`config.mk`:
```
export PLATFORM = asap7
export DESIGN_NAME = fpadd_norm_round
export DESIGN_NICKNAME = d
export VERILOG_FILES = /design/src/rtl/fpadd_norm_round.sv
export SDC_FILE = /design/constraint.sdc
export NUM_CORES = 1
export LEC_CHECK = 0
export ABC_AREA = 1
export BUFFER_PORTS_ARGS = -buffer_cell BUFx4_ASAP7_75t_R
export CAP_MARGIN = 20
export CORE_ASPECT_RATIO = 1.25
export CORE_MARGIN = 2
export CORE_UTILIZATION = 55
export CORNER = TC
export CTS_BUF_LIST = BUFx16f_ASAP7_75t_R
export CTS_CLUSTER_SIZE = 30
export DETAILED_ROUTE_END_ITERATION = 8
export MAX_ROUTING_LAYER = M5
export PLACE_DENSITY_LB_ADDON = 0.1
export SETUP_SLACK_MARGIN = 20.0
export SYNTH_ARGS = -nofsm -noshare
export SYNTH_HDL_FRONTEND = slang
export SYNTH_SLANG_ARGS = --single-unit
```
`constraint.sdc`:
```
# times in ps, capacitances in fF
create_clock -name clk -period 410 [get_ports clk]
set_input_delay 20.5 -clock clk [delete_from_list [all_inputs] [get_ports clk]]
set_output_delay 20.5 -clock clk [all_outputs]
set_load 2 [all_outputs]
```
`src/rtl/fpadd_norm_round.sv`:
```
// Normalize-and-round back end of an FP32 adder: takes the raw significand sum,
// renormalizes it one bit per cycle, rounds to nearest-even and holds the result for the consumer.
module fpadd_norm_round (
    input  logic        clk,
    input  logic        reset,
    input  logic        in_valid,
    output logic        in_ready,
    input  logic        in_sign,
    input  logic [7:0]  in_exp,
    input  logic [26:0] in_sum,
    output logic        out_valid,
    input  logic        out_ready,
    output logic [31:0] out,
    output logic        busy
);

    typedef enum logic [1:0] {IDLE, SHIFT, ROUND, DONE} state_t;

    state_t      state_q, state_d;
    logic        sign_q, sign_d;
    logic [7:0]  exp_q, exp_d;
    logic [25:0] sum_q, sum_d;   // carry is folded away on accept: [25] hidden .. [0] sticky
    logic [31:0] out_q, out_d;
    logic [30:0] rnd;

    // Round-to-nearest-even on {frac[24:2], guard[1], sticky[0]}; returns {exp, frac}.
    function automatic logic [30:0] round_rne(input logic [7:0] e_in, input logic [24:0] grs);
        logic        inc;
        logic [23:0] frac_inc;
        inc      = grs[1] & (grs[0] | grs[2]);
        frac_inc = {1'b0, grs[24:2]} + {23'd0, inc};
        if (frac_inc[23])
            return {e_in + 8'd1, 23'd0};
        return {e_in, frac_inc[22:0]};
    endfunction

    always_comb begin
        state_d = state_q;
        sign_d  = sign_q;
        exp_d   = exp_q;
        sum_d   = sum_q;
        out_d   = out_q;
        rnd     = '0;
        case (state_q)
            IDLE: begin
                if (in_valid) begin
                    sign_d = in_sign;
                    exp_d  = in_exp;
                    sum_d  = in_sum[25:0];
                    if (in_sum == 27'd0) begin
                        sign_d  = 1'b0;
                        out_d   = 32'd0;
                        state_d = DONE;
                    end else if (in_sum[26]) begin
                        sum_d   = {in_sum[26:2], in_sum[1] | in_sum[0]};
                        exp_d   = in_exp + 8'd1;
                        state_d = ROUND;
                    end else if (in_sum[25]) begin
                        state_d = ROUND;
                    end else begin
                        state_d = SHIFT;
                    end
                end
            end
            SHIFT: begin
                // Sticky stays put as an OR so shifting never loses it.
                sum_d = {sum_q[24:0], 1'b0} | {25'd0, sum_q[0]};
                exp_d = exp_q - 8'd1;
                if (sum_q[24])
                    state_d = ROUND;
            end
            ROUND: begin
                rnd     = round_rne(exp_q, sum_q[24:0]);
                exp_d   = rnd[30:23];
                out_d   = {sign_q, rnd};
                state_d = DONE;
            end
            DONE: begin
                if (out_ready)
                    state_d = IDLE;
            end
            default: state_d = IDLE;
        endcase
    end

    always_ff @(posedge clk or posedge reset) begin
        if (reset) begin
            state_q <= IDLE;
            out_q   <= 32'd0;
        end else begin
            state_q <= state_d;
            out_q   <= out_d;
        end
    end

    always_ff @(posedge clk) begin
        sign_q <= sign_d;
        exp_q  <= exp_d;
        sum_q  <= sum_d;
    end

    assign in_ready  = (state_q == IDLE);
    assign out_valid = (state_q == DONE);
    assign busy      = (state_q != IDLE);
    assign out       = out_q;

endmodule

```
==> results.md, run 1 <==
- Commonest non-fill, non-tap cell in the layout: INVx1
- FFs w/ async S/R, synth: 50.0%
- WHS Path Cells: 3
- Yosys top cell area share: 19.2%
- DR vias/cell: 6.64
- GR peak layer: M2
- Fin nets: 692
- Sequential power share: 31.5%
- Critical R2R Launch: state_q[1]$_DFFE_PP0P_
- Setup WS post-layout: 75.8 ps
- Worst R2R Setup Slack: 76 ps
- Hold Fails Final Rpt: 0
- Minimum clock period: 334 ps
- Hold endpoint: sum_q[14]$_DFFE_PP_
- Worst Path Required: 435 ps
- Die Wd: 13.9 microns
- # diodes: 0
- Area of the multi-input gates: 37.8 sq um
- Clock slew at reported path FFs: 10 ps
- Peak per-stage delay on the critical path: 89 ps
- Avg Cell Area, Syn: 0.122 sq um
- Sequential fraction of the synthesis area: 34.0%
- Period utilization: 81.5%
- Peak supply drop: 6.07 mV
- Switching power total: 576 uW
- Slew margin rel.: 44.1%
- Crit Path Category: reg -> reg
- # rows: 45
- TNS Setup: 0 ps
- Clock Latency Late Sink: 47 ps
- M4 track demand over resource: 2.91%
- # fillers: 725
- Max H-tree Level: 3
- Synth area leader: DFFASRHQNx1
- Cell variety after synth: 33
- Total wire length: 1.35 mm
- First-pass GRT wire length: 2.20 mm
- 1st-iter DRT viols: 86
- Int Pwr: 839 uW
- I/O pin total: 75
- GR Layer Usage M3: 13.0%
- Leakage: 0.0610 uW
- M2 Resource Use GR: 17.6%
- Status: finished clean
- Reg-to-Reg End: sum_q[10]$_DFFE_PP_
- Top cells by area, synth: DFFASRHQNx1 19%, DFFHQNx1 15%, OAI21x1 7.7%
- Crit path launch type: flip-flop
- Total power: 1420 uW
- CTS hold repair buffers: 0
- Die area: 227 sq um
- Max Cap Viol: 0
- Crit path cell chain: INVx1, NOR2x1, INVx1, BUFx3, OA211x2, OAI22x1
- Clock Root Buffer: BUFx16f
- Initial cell density of the core: 56.5%
- DP Wirelength: 1.09 mm
- #FFs+latches synth: 68
- Final setup fails: 0
- Crit-path max FO: 30
- FF+latch area: 22.8 sq um
- Primary FF master, synth: DFFHQNx1
- Hold/Removal Path Class: in -> reg
- CP bufs+invs: 3
- Routed Antenna Nets: 0
- Power Dens Cells: 17600 nW/um^2
- Vias: 4963
- Final GP Congestion: 0.627
- Worst reg-to-reg path cell count: 6
- Remaining DRCs: 0
- Fmax: 2990 MHz
- Crit-path leading delay family: buffers and inverters
- # resized after CTS: 0
- Pre-Repair DR Iteration Count: 3
- Pre-CTS setup slack: 76.9 ps
- Worst Max-Slew Pin Slew: 179 ps
- Post-CTS Setup Repair Bufs: 0
- Hold_ws: 8.23 ps
- Sw frac: 40.7%
- Crit-path most repeated cell: INVx1
- Hold path startpoint: in_sum[14]
- Core Area: 119 sq um
- Post-Syn Area: 67.1 sq um
- Number of CTS-inserted buffers: 9
- Cells after Synth: 552
- Synth warnings: 1
- Data arrival, critical path: 359 ps
- Die H: 16.3 microns
- Total GRT Usage: 9.51%
- Gr ovfl total: 0
- Routed WL per cell: 1.81 microns
- CTS tree: built
- Count of input and output buffers: 74
- Layout cell share with drive strength beyond 1: 26.6%
- RSZ-0062 raised after global routing: false
- Largest net degree at the start of global routing: 43
- Layout Skew: 3.50 ps
- Clock Power Share: 17.2%
- CP Capture Type: flip-flop
- Slowest CP cell: DFFASRHQNx1
- Area Growth Syn to Fin: 20.2%
- Slew Limit Fails: 0
- Clock buffer depth: 2
- Vias in the first global route: 4571
- Comb pwr share: 51.4%
- CTS Sinks: 68
- Most frequent cells in the layout: 98 x INVx1, 74 x BUFx4, 48 x NOR2x1
## worst max path at each step
stage	from	end	slack, ps	cells past startpoint
floorplan	sum_q[2]$_DFFE_PP_	out[23]$_DFFE_PP0P_	124	8
global placement	in_sum[26]	out[6]$_DFFE_PP0P_	83	7
detailed placement	in_sum[26]	out[6]$_DFFE_PP0P_	77	7
CTS	state_q[1]$_DFFE_PP0P_	sum_q[10]$_DFFE_PP_	79	6
global route	state_q[1]$_DFFE_PP0P_	sum_q[10]$_DFFE_PP_	62	6
finish	state_q[1]$_DFFE_PP0P_	sum_q[10]$_DFFE_PP_	76	6
## power groups by stage
stage	clock, uW	sequential [uW]	combinational, uW
final	243	446	727
after global routing	252	453	767
after CTS	245	446	733
after detailed placement	0	449	731
after global placement	0	447	721
after floorplan	0	425	610
## area by class of cell
type                       count  area share [%]
clock buffer                   9            3.58
clock inverter                 7           0.561
inverter                      97            5.26
multi-input combinational    359            46.9
sequential                    68            28.3
tap                           90            3.26
tie                           34            1.85
timing repair buffer          83            10.3
## kinds of logic after synthesis
logic type,synth area share [%]
buffers and inverters,9.63
xor gates and xnor gates,2.87
AOI/OAI and AO/OA,30.0
DFF,34.0
and+or+nand+nor,23.5
other,0.0652
## routing by layer
metal / vias up / wire length, microns
M5: 0 / 47
M6: 0 / 0
M2: 2684 / 570
M7: - / 0
M3: 247 / 596
M1: 1992 / -
M4: 40 / 139
## state kept, by name, summed over array words and instances (netlist names)
| signal | flops |
|---|---|
| sum_q | 25 |
| exp_q | 8 |
| state_q | 2 |
| out | 32 |
| sign_q | 1 |
## synthesized netlist by cell type, types with 3 or more instances
library cell,number
XOR2x2,11
AO22x1,7
NOR2x1,48
AND4x1,3
AO21x1,45
DFFHQNx1,34
AOI21x1,19
AND3x1,17
OAI21x1,44
NAND3x1,6
BUFx6f,3
AND2x2,16
OA211x2,16
OR3x1,15
OA21x2,25
NOR2x2,4
OR4x1,7
AOI22x1,3
DFFASRHQNx1,34
NAND2x1,45
OAI22x1,15
BUFx2,22
INVx1,97
AO221x1,3
## per-stage QoR
stage	utilization, %	cells	instance area [sq um]
global route	67.9	747	80.6
finish	67.9	747	80.6
global placement	65.1	731	77.3
CTS	67.9	747	80.6
detailed placement	65.1	731	77.3
floorplan	-	585	68.5
## worst register-to-register path: stages, from the launching register on
cell and delay [ps]:
DFFASRHQNx1 89, INVx1 35, NOR2x1 42, INVx1 31
BUFx3 45, OA211x2 58, OAI22x1 13
(Power assumes the default switching activity.)
==> run 2, diff against run 1 <==
==> constraint.sdc (replaced) <==
# times in ps, capacitances in fF
create_clock -name clk -period 350 [get_ports clk]
set_input_delay 17.5 -clock clk [delete_from_list [all_inputs] [get_ports clk]]
set_output_delay 17.5 -clock clk [all_outputs]
set_load 2 [all_outputs]
==> results.md, run 2 (synthesis gave the netlist of run 1 again) <==
- Crit Path Category: reg -> reg (unchanged)
- Commonest non-fill, non-tap cell in the layout: INVx1 (unchanged)
- Clock Latency Late Sink: 49 ps (was 47 ps)
- Clock buffer depth: 2 (unchanged)
- Clock Root Buffer: BUFx16f (unchanged)
- Layout cell share with drive strength beyond 1: 26.4% (was 26.6%)
- Setup WS post-layout: 32.2 ps (was 75.8 ps)
- Worst Max-Slew Pin Slew: 187 ps (was 179 ps)
- Crit path launch type: flip-flop (unchanged)
- Crit-path most repeated cell: NOR2x2 (was INVx1)
- Final GP Congestion: 0.616 (was 0.627)
- Crit-path leading delay family: simple AND/OR/NAND/NOR gates (was buffers and inverters)
- Peak supply drop: 7.48 mV (was 6.07 mV)
- DP Wirelength: 1.09 mm (about the same)
- Peak per-stage delay on the critical path: 69 ps (was 89 ps)
- M2 wire length: 554 microns (was 570 microns)
- Data arrival, critical path: 340 ps (was 359 ps)
- Count of input and output buffers: 74 (unchanged)
- CTS tree: built (unchanged)
- Clock slew at reported path FFs: 11 ps (was 10 ps)
- Fmax: 3150 MHz (was 2990 MHz)
- DR WL M3: 627 microns (was 596 microns)
- DR vias/cell: 6.54 (was 6.64)
- Pre-CTS setup slack: 38.6 ps (was 76.9 ps)
- Vias: 4895 (was 4963)
- Core Area: 119 sq um (unchanged)
- Post-CTS Setup Repair Bufs: 0 (unchanged)
- CP Capture Type: flip-flop (unchanged)
- CTS hold repair buffers: 0 (unchanged)
- CTS Sinks: 68 (unchanged)
- Die H: 16.3 microns (unchanged)
- Die area: 227 sq um (unchanged)
- DR WL M4: 138 microns (was 139 microns)
- Fin nets: 694 (was 692)
- Die Wd: 13.9 microns (unchanged)
- # rows: 45 (unchanged)
- Slew margin rel.: 41.6% (was 44.1%)
- Largest net degree at the start of global routing: 40 (was 43)
- Crit path cell chain: NOR2x2, NAND2x2, NOR2x2, NAND2x1, NOR2x2, XOR2x2, NAND2x1, OAI21x1 (was INVx1, NOR2x1, INVx1, BUFx3, OA211x2, OAI22x1)
- Slowest CP cell: DFFHQNx1 (was DFFASRHQNx1)
- # diodes: 0 (unchanged)
- CP bufs+invs: 0 (was 3)
- Routed WL per cell: 1.83 microns (was 1.81 microns)
- Hold Fails Final Rpt: 0 (unchanged)
- Worst Path Required: 372 ps (was 435 ps)
- Total GRT Usage: 9.66% (was 9.51%)
- Leakage: 0.0616 uW (was 0.0610 uW)
- Hold_ws: 5.80 ps (was 8.23 ps)
- Crit-path max FO: 9 (was 30)
- Hold/Removal Path Class: in -> reg (unchanged)
- Post-layout util: 68.2% (was 67.9%)
- Period utilization: 90.8% (was 81.5%)
- Minimum clock period: 318 ps (was 334 ps)
- Initial cell density of the core: 56.5% (unchanged)
- Gr ovfl total: 0 (unchanged)
- Layout Skew: 5.64 ps (was 3.50 ps)
- # resized after CTS: 0 (unchanged)
- Status: finished clean (unchanged)
- Area Growth Syn to Fin: 20.7% (was 20.2%)
- Max Cap Viol: 0 (unchanged)
- Slew Limit Fails: 0 (unchanged)
- Vias in the first global route: 4659 (was 4571)
- Remaining DRCs: 0 (unchanged)
- Max H-tree Level: 3 (unchanged)
- Most frequent cells in the layout: 101 x INVx1, 74 x BUFx4, 48 x NOR2x1 (was 98 x INVx1, 74 x BUFx4, 48 x NOR2x1)
- 1st-iter DRT viols: 110 (was 86)
- First-pass GRT wire length: 2.25 mm (was 2.20 mm)
- RSZ-0062 raised after global routing: false (unchanged)
- Final setup fails: 0 (unchanged)
- Power Dens Cells: 20700 nW/um^2 (was 17600 nW/um^2)
- TNS Setup: 0 ps (unchanged)
- Total wire length: 1.37 mm (was 1.35 mm)
- Number of CTS-inserted buffers: 9 (unchanged)
- I/O pin total: 75 (unchanged)
- Pre-Repair DR Iteration Count: 4 (was 3)
- Largest register FFs: 32 (unchanged)
- Routed Antenna Nets: 0 (unchanged)
==> run 2: power breakdown <==
| part | switching [uW] | total (uW) | internal (uW) | leakage, uW |
|---|---|---|---|---|
| registers | 113 | 517 | 405 | 0.0135 |
| logic | 461 | 859 | 399 | 0.0428 |
| clock network | 101 | 300 | 199 | 0.00535 |
==> run 2: final cells by class <==
cell class / count / area (sq um)
Clock inverter: 6 / 0.306
Sequential cell: 68 / 22.8
Inverter: 97 / 4.24
Timing Repair Buffer: 85 / 8.51
Multi-Input combinational cell: 359 / 37.8
Fill cell: 670 / 37.8
Tie cell: 34 / 1.49
Tap cell: 90 / 2.62
Clock buffer: 10 / 3.21
==> run 2: metal layers <==
metal | GRT usage, % | part of all wire, % | vias to the layer above
M7 | - | 0 | -
M6 | - | 0 | 0
M5 | 2.47 | 3.7 | 0
M4 | 2.67 | 10 | 40
M3 | 14.0 | 46 | 250
M2 | 17.2 | 40 | 2609
M1 | - | - | 1996
==> run 2: path summary, 6_finish.rpt <==
path	from	end	slack, ps	cells past startpoint
worst max-delay path	sum_q[2]$_DFFE_PP_	out[23]$_DFFE_PP0P_	32	8
worst min-delay path	in_sum[14]	sum_q[14]$_DFFE_PP_	6	3
worst max register to register	sum_q[2]$_DFFE_PP_	out[23]$_DFFE_PP0P_	32	8
worst min register to register	out[6]$_DFFE_PP0P_	out[6]$_DFFE_PP0P_	56	1
max in group asynchronous	reset	state_q[0]$_DFFE_PP0P_	303	3
min in group asynchronous	reset	out[2]$_DFFE_PP0P_	15	3
==> run 2: stage by stage <==
step                      area (sq um)  power (uW)  cells
final                             80.9        1680    749
after global routing              80.9        1740    749
after CTS                         80.9        1680    749
after detailed placement          77.4        1380    733
after global placement            77.4        1370    733
after floorplan                   68.5        1210    585
==> run 2: tightest hold or removal path, delay by kind of cell <==
| family | cells | cell delay [ps] |
|---|---|---|
| buffers and inverters | 1 | 24 |
| AOI/OAI and AO/OA | 2 | 21 |
==> run 3, diff against run 2 <==
==> constraint.sdc (replaced) <==
# times in ps, capacitances in fF
create_clock -name clk -period 350 [get_ports clk]
set_input_delay 87.5 -clock clk [delete_from_list [all_inputs] [get_ports clk]]
set_output_delay 87.5 -clock clk [all_outputs]
set_load 2 [all_outputs]
==> results.md, run 3 (synthesis gave the netlist of run 1 again) <==
- Status: finished clean (unchanged)
- # resized after CTS: 0 (unchanged)
- Minimum clock period: 310 ps (was 318 ps)
- Slew margin rel.: 42.7% (was 41.6%)
- Core Area: 119 sq um (unchanged)
- Final GP Congestion: 0.642 (was 0.616)
- Crit Path Category: reg -> out (was reg -> reg)
- DR vias/cell: 6.62 (was 6.54)
- Initial cell density of the core: 56.5% (unchanged)
- Die H: 16.3 microns (unchanged)
- # diodes: 0 (unchanged)
- Power Dens Cells: 20700 nW/um^2 (about the same)
- DP Wirelength: 1.12 mm (was 1.09 mm)
- Data arrival, critical path: 222 ps (was 340 ps)
- Routed Antenna Nets: 0 (unchanged)
- Largest net degree at the start of global routing: 40 (unchanged)
- Pre-Repair DR Iteration Count: 3 (was 4)
- Clock buffer depth: 2 (unchanged)
- Vias in the first global route: 4694 (was 4659)
- WHS Path Cells: 1 (was 3)
- Layout Skew: 3.28 ps (was 5.64 ps)
- Clock Root Buffer: BUFx16f (unchanged)
- Worst Path Required: 263 ps (was 372 ps)
- Most frequent cells in the layout: 97 x INVx1, 74 x BUFx4, 48 x NOR2x1 (was 101 x INVx1, 74 x BUFx4, 48 x NOR2x1)
- Post-layout util: 68.6% (was 68.2%)
- Total GRT Usage: 9.83% (was 9.66%)
- Slew Limit Fails: 0 (unchanged)
- Slowest CP cell: DFFASRHQNx1 (was DFFHQNx1)
- Reg-to-Reg End: out[23]$_DFFE_PP0P_ (unchanged)
- Gr ovfl total: 0 (unchanged)
- Final setup fails: 0 (unchanged)
- Clock slew at reported path FFs: 10 ps (was 11 ps)
- Crit-path max FO: 6 (was 9)
- CP Capture Type: output pin (was flip-flop)
- TNS Setup: 0 ps (unchanged)
- Crit path cell chain: BUFx3, AND2x2, INVx1, BUFx4 (was NOR2x2, NAND2x2, NOR2x2, NAND2x1, NOR2x2, XOR2x2, NAND2x1, OAI21x1)
- Area of the multi-input gates: 37.8 sq um (unchanged)
- Layout cell share with drive strength beyond 1: 27.8% (was 26.4%)
- Post-CTS Setup Repair Bufs: 0 (unchanged)
- Vias: 5005 (was 4895)
- Hold path startpoint: out[2]$_DFFE_PP0P_ (was in_sum[14])
- Fmax: 3230 MHz (was 3150 MHz)
- Peak per-stage delay on the critical path: 77 ps (was 69 ps)
- Commonest non-fill, non-tap cell in the layout: INVx1 (unchanged)
- Worst R2R Setup Slack: 45 ps (was 32 ps)
- CTS hold repair buffers: 0 (unchanged)
- Period utilization: 88.5% (was 90.8%)
- Hold Fails Final Rpt: 0 (unchanged)
- Number of CTS-inserted buffers: 9 (unchanged)
- Max Cap Viol: 0 (unchanged)
- Fin nets: 701 (was 694)
- Die Wd: 13.9 microns (unchanged)
- Worst Max-Slew Pin Slew: 183 ps (was 187 ps)
- Remaining DRCs: 0 (unchanged)
- Leakage: 0.0623 uW (was 0.0616 uW)
- Die area: 227 sq um (unchanged)
- Count of input and output buffers: 74 (unchanged)
- CTS Sinks: 68 (unchanged)
- Routed WL per cell: 1.84 microns (was 1.83 microns)
- Max H-tree Level: 3 (unchanged)
- # rows: 45 (unchanged)
- # fillers: 691 (was 670)
- Levels on crit path: 4 (was 8)
- CP bufs+invs: 3 (was 0)
- Critical R2R Launch: sum_q[2]$_DFFE_PP_ (unchanged)
- Largest register FFs: 32 (unchanged)
- 1st-iter DRT viols: 190 (was 110)
- Crit-path leading delay family: flip-flops (was simple AND/OR/NAND/NOR gates)
- FF+latch area: 22.8 sq um (unchanged)
- Crit path launch type: flip-flop (unchanged)
- Area Growth Syn to Fin: 21.5% (was 20.7%)
- First-pass GRT wire length: 2.26 mm (was 2.25 mm)
- Clock Latency Late Sink: 47 ps (was 49 ps)
- Hold endpoint: out[2]$_DFFE_PP0P_ (was sum_q[14]$_DFFE_PP_)
- RSZ-0062 raised after global routing: false (unchanged)
- Worst reg-to-reg path cell count: 8 (unchanged)
- CTS tree: built (unchanged)
- Peak supply drop: 6.92 mV (was 7.48 mV)
- Hold/Removal Path Class: reg -> reg (was in -> reg)
- I/O pin total: 75 (unchanged)
- Total wire length: 1.39 mm (was 1.37 mm)
## run 3: changes by cell type in the layout (fill, tap and decap cells not counted)
cell and delta:
INVx3 +1, INVx4 +1, BUFx3 +7, BUFx16f -1, INVx1 -4, INVx6 +1, INVx2 +2
## run 3: worst reg2reg max path, delay by kind of cell (launching register included)
family	cells	stage delay, ps
DFF	1	69
xor gates and xnor gates	1	42
AOI/OAI and AO/OA	1	11
and+or+nand+nor	6	163
## run 3: worst max-delay path by stage
stage	startpoint	slack, ps	to
6_report	state_q[1]$_DFFE_PP0P_	40	busy
5_1_grt	sum_q[2]$_DFFE_PP_	35	out[23]$_DFFE_PP0P_
4_1_cts	state_q[1]$_DFFE_PP0P_	41	busy
3_5_place_dp	sum_q[2]$_DFFE_PP_	42	out[23]$_DFFE_PP0P_
3_3_place_gp	in_valid	45	out[7]$_DFFE_PP0P_
2_1_floorplan	in_sum[26]	43	out[0]$_DFFE_PP0P_
## run 3: final cells by class
class                      instances  area share (%)
clock buffer                       9            3.54
multi-input combinational        359            46.4
clock inverter                     7           0.644
inverter                          97            5.21
sequential                        68            28.0
tap                               90            3.22
tie                               34            1.83
timing repair buffer              92            11.2
## run 3: stage by stage
stage / area [sq um] / std cells / hold slack [ps] / worst slack, ps / total power [uW]
floorplan: 68.5 / 585 / 54.7 / 42.9 / 1210
global placement: 78.0 / 740 / 56.6 / 45.3 / 1390
detailed placement: 78.0 / 740 / 56.9 / 42.2 / 1400
CTS: 81.5 / 756 / 56.7 / 40.6 / 1690
global route: 81.5 / 756 / 58.0 / 34.9 / 1750
finish: 81.5 / 756 / 56.0 / 40.2 / 1690
## run 3: per-layer routing
metal / track usage (%) / vias to the layer above / wire length, microns / part of all wire, %
M1: - / 2010 / - / -
M2: 17.7 / 2699 / 568 / 41
M3: 13.6 / 255 / 612 / 44
M4: 2.87 / 41 / 140 / 10
M5: 3.07 / 0 / 67 / 4.8
M6: - / 0 / 0 / 0
M7: - / - / 0 / 0
## run 3: where the power goes
group	internal, uW	leakage [uW]	switching [uW]
combinational	412	0.0437	467
sequential	405	0.0135	113
clock	184	0.00517	108
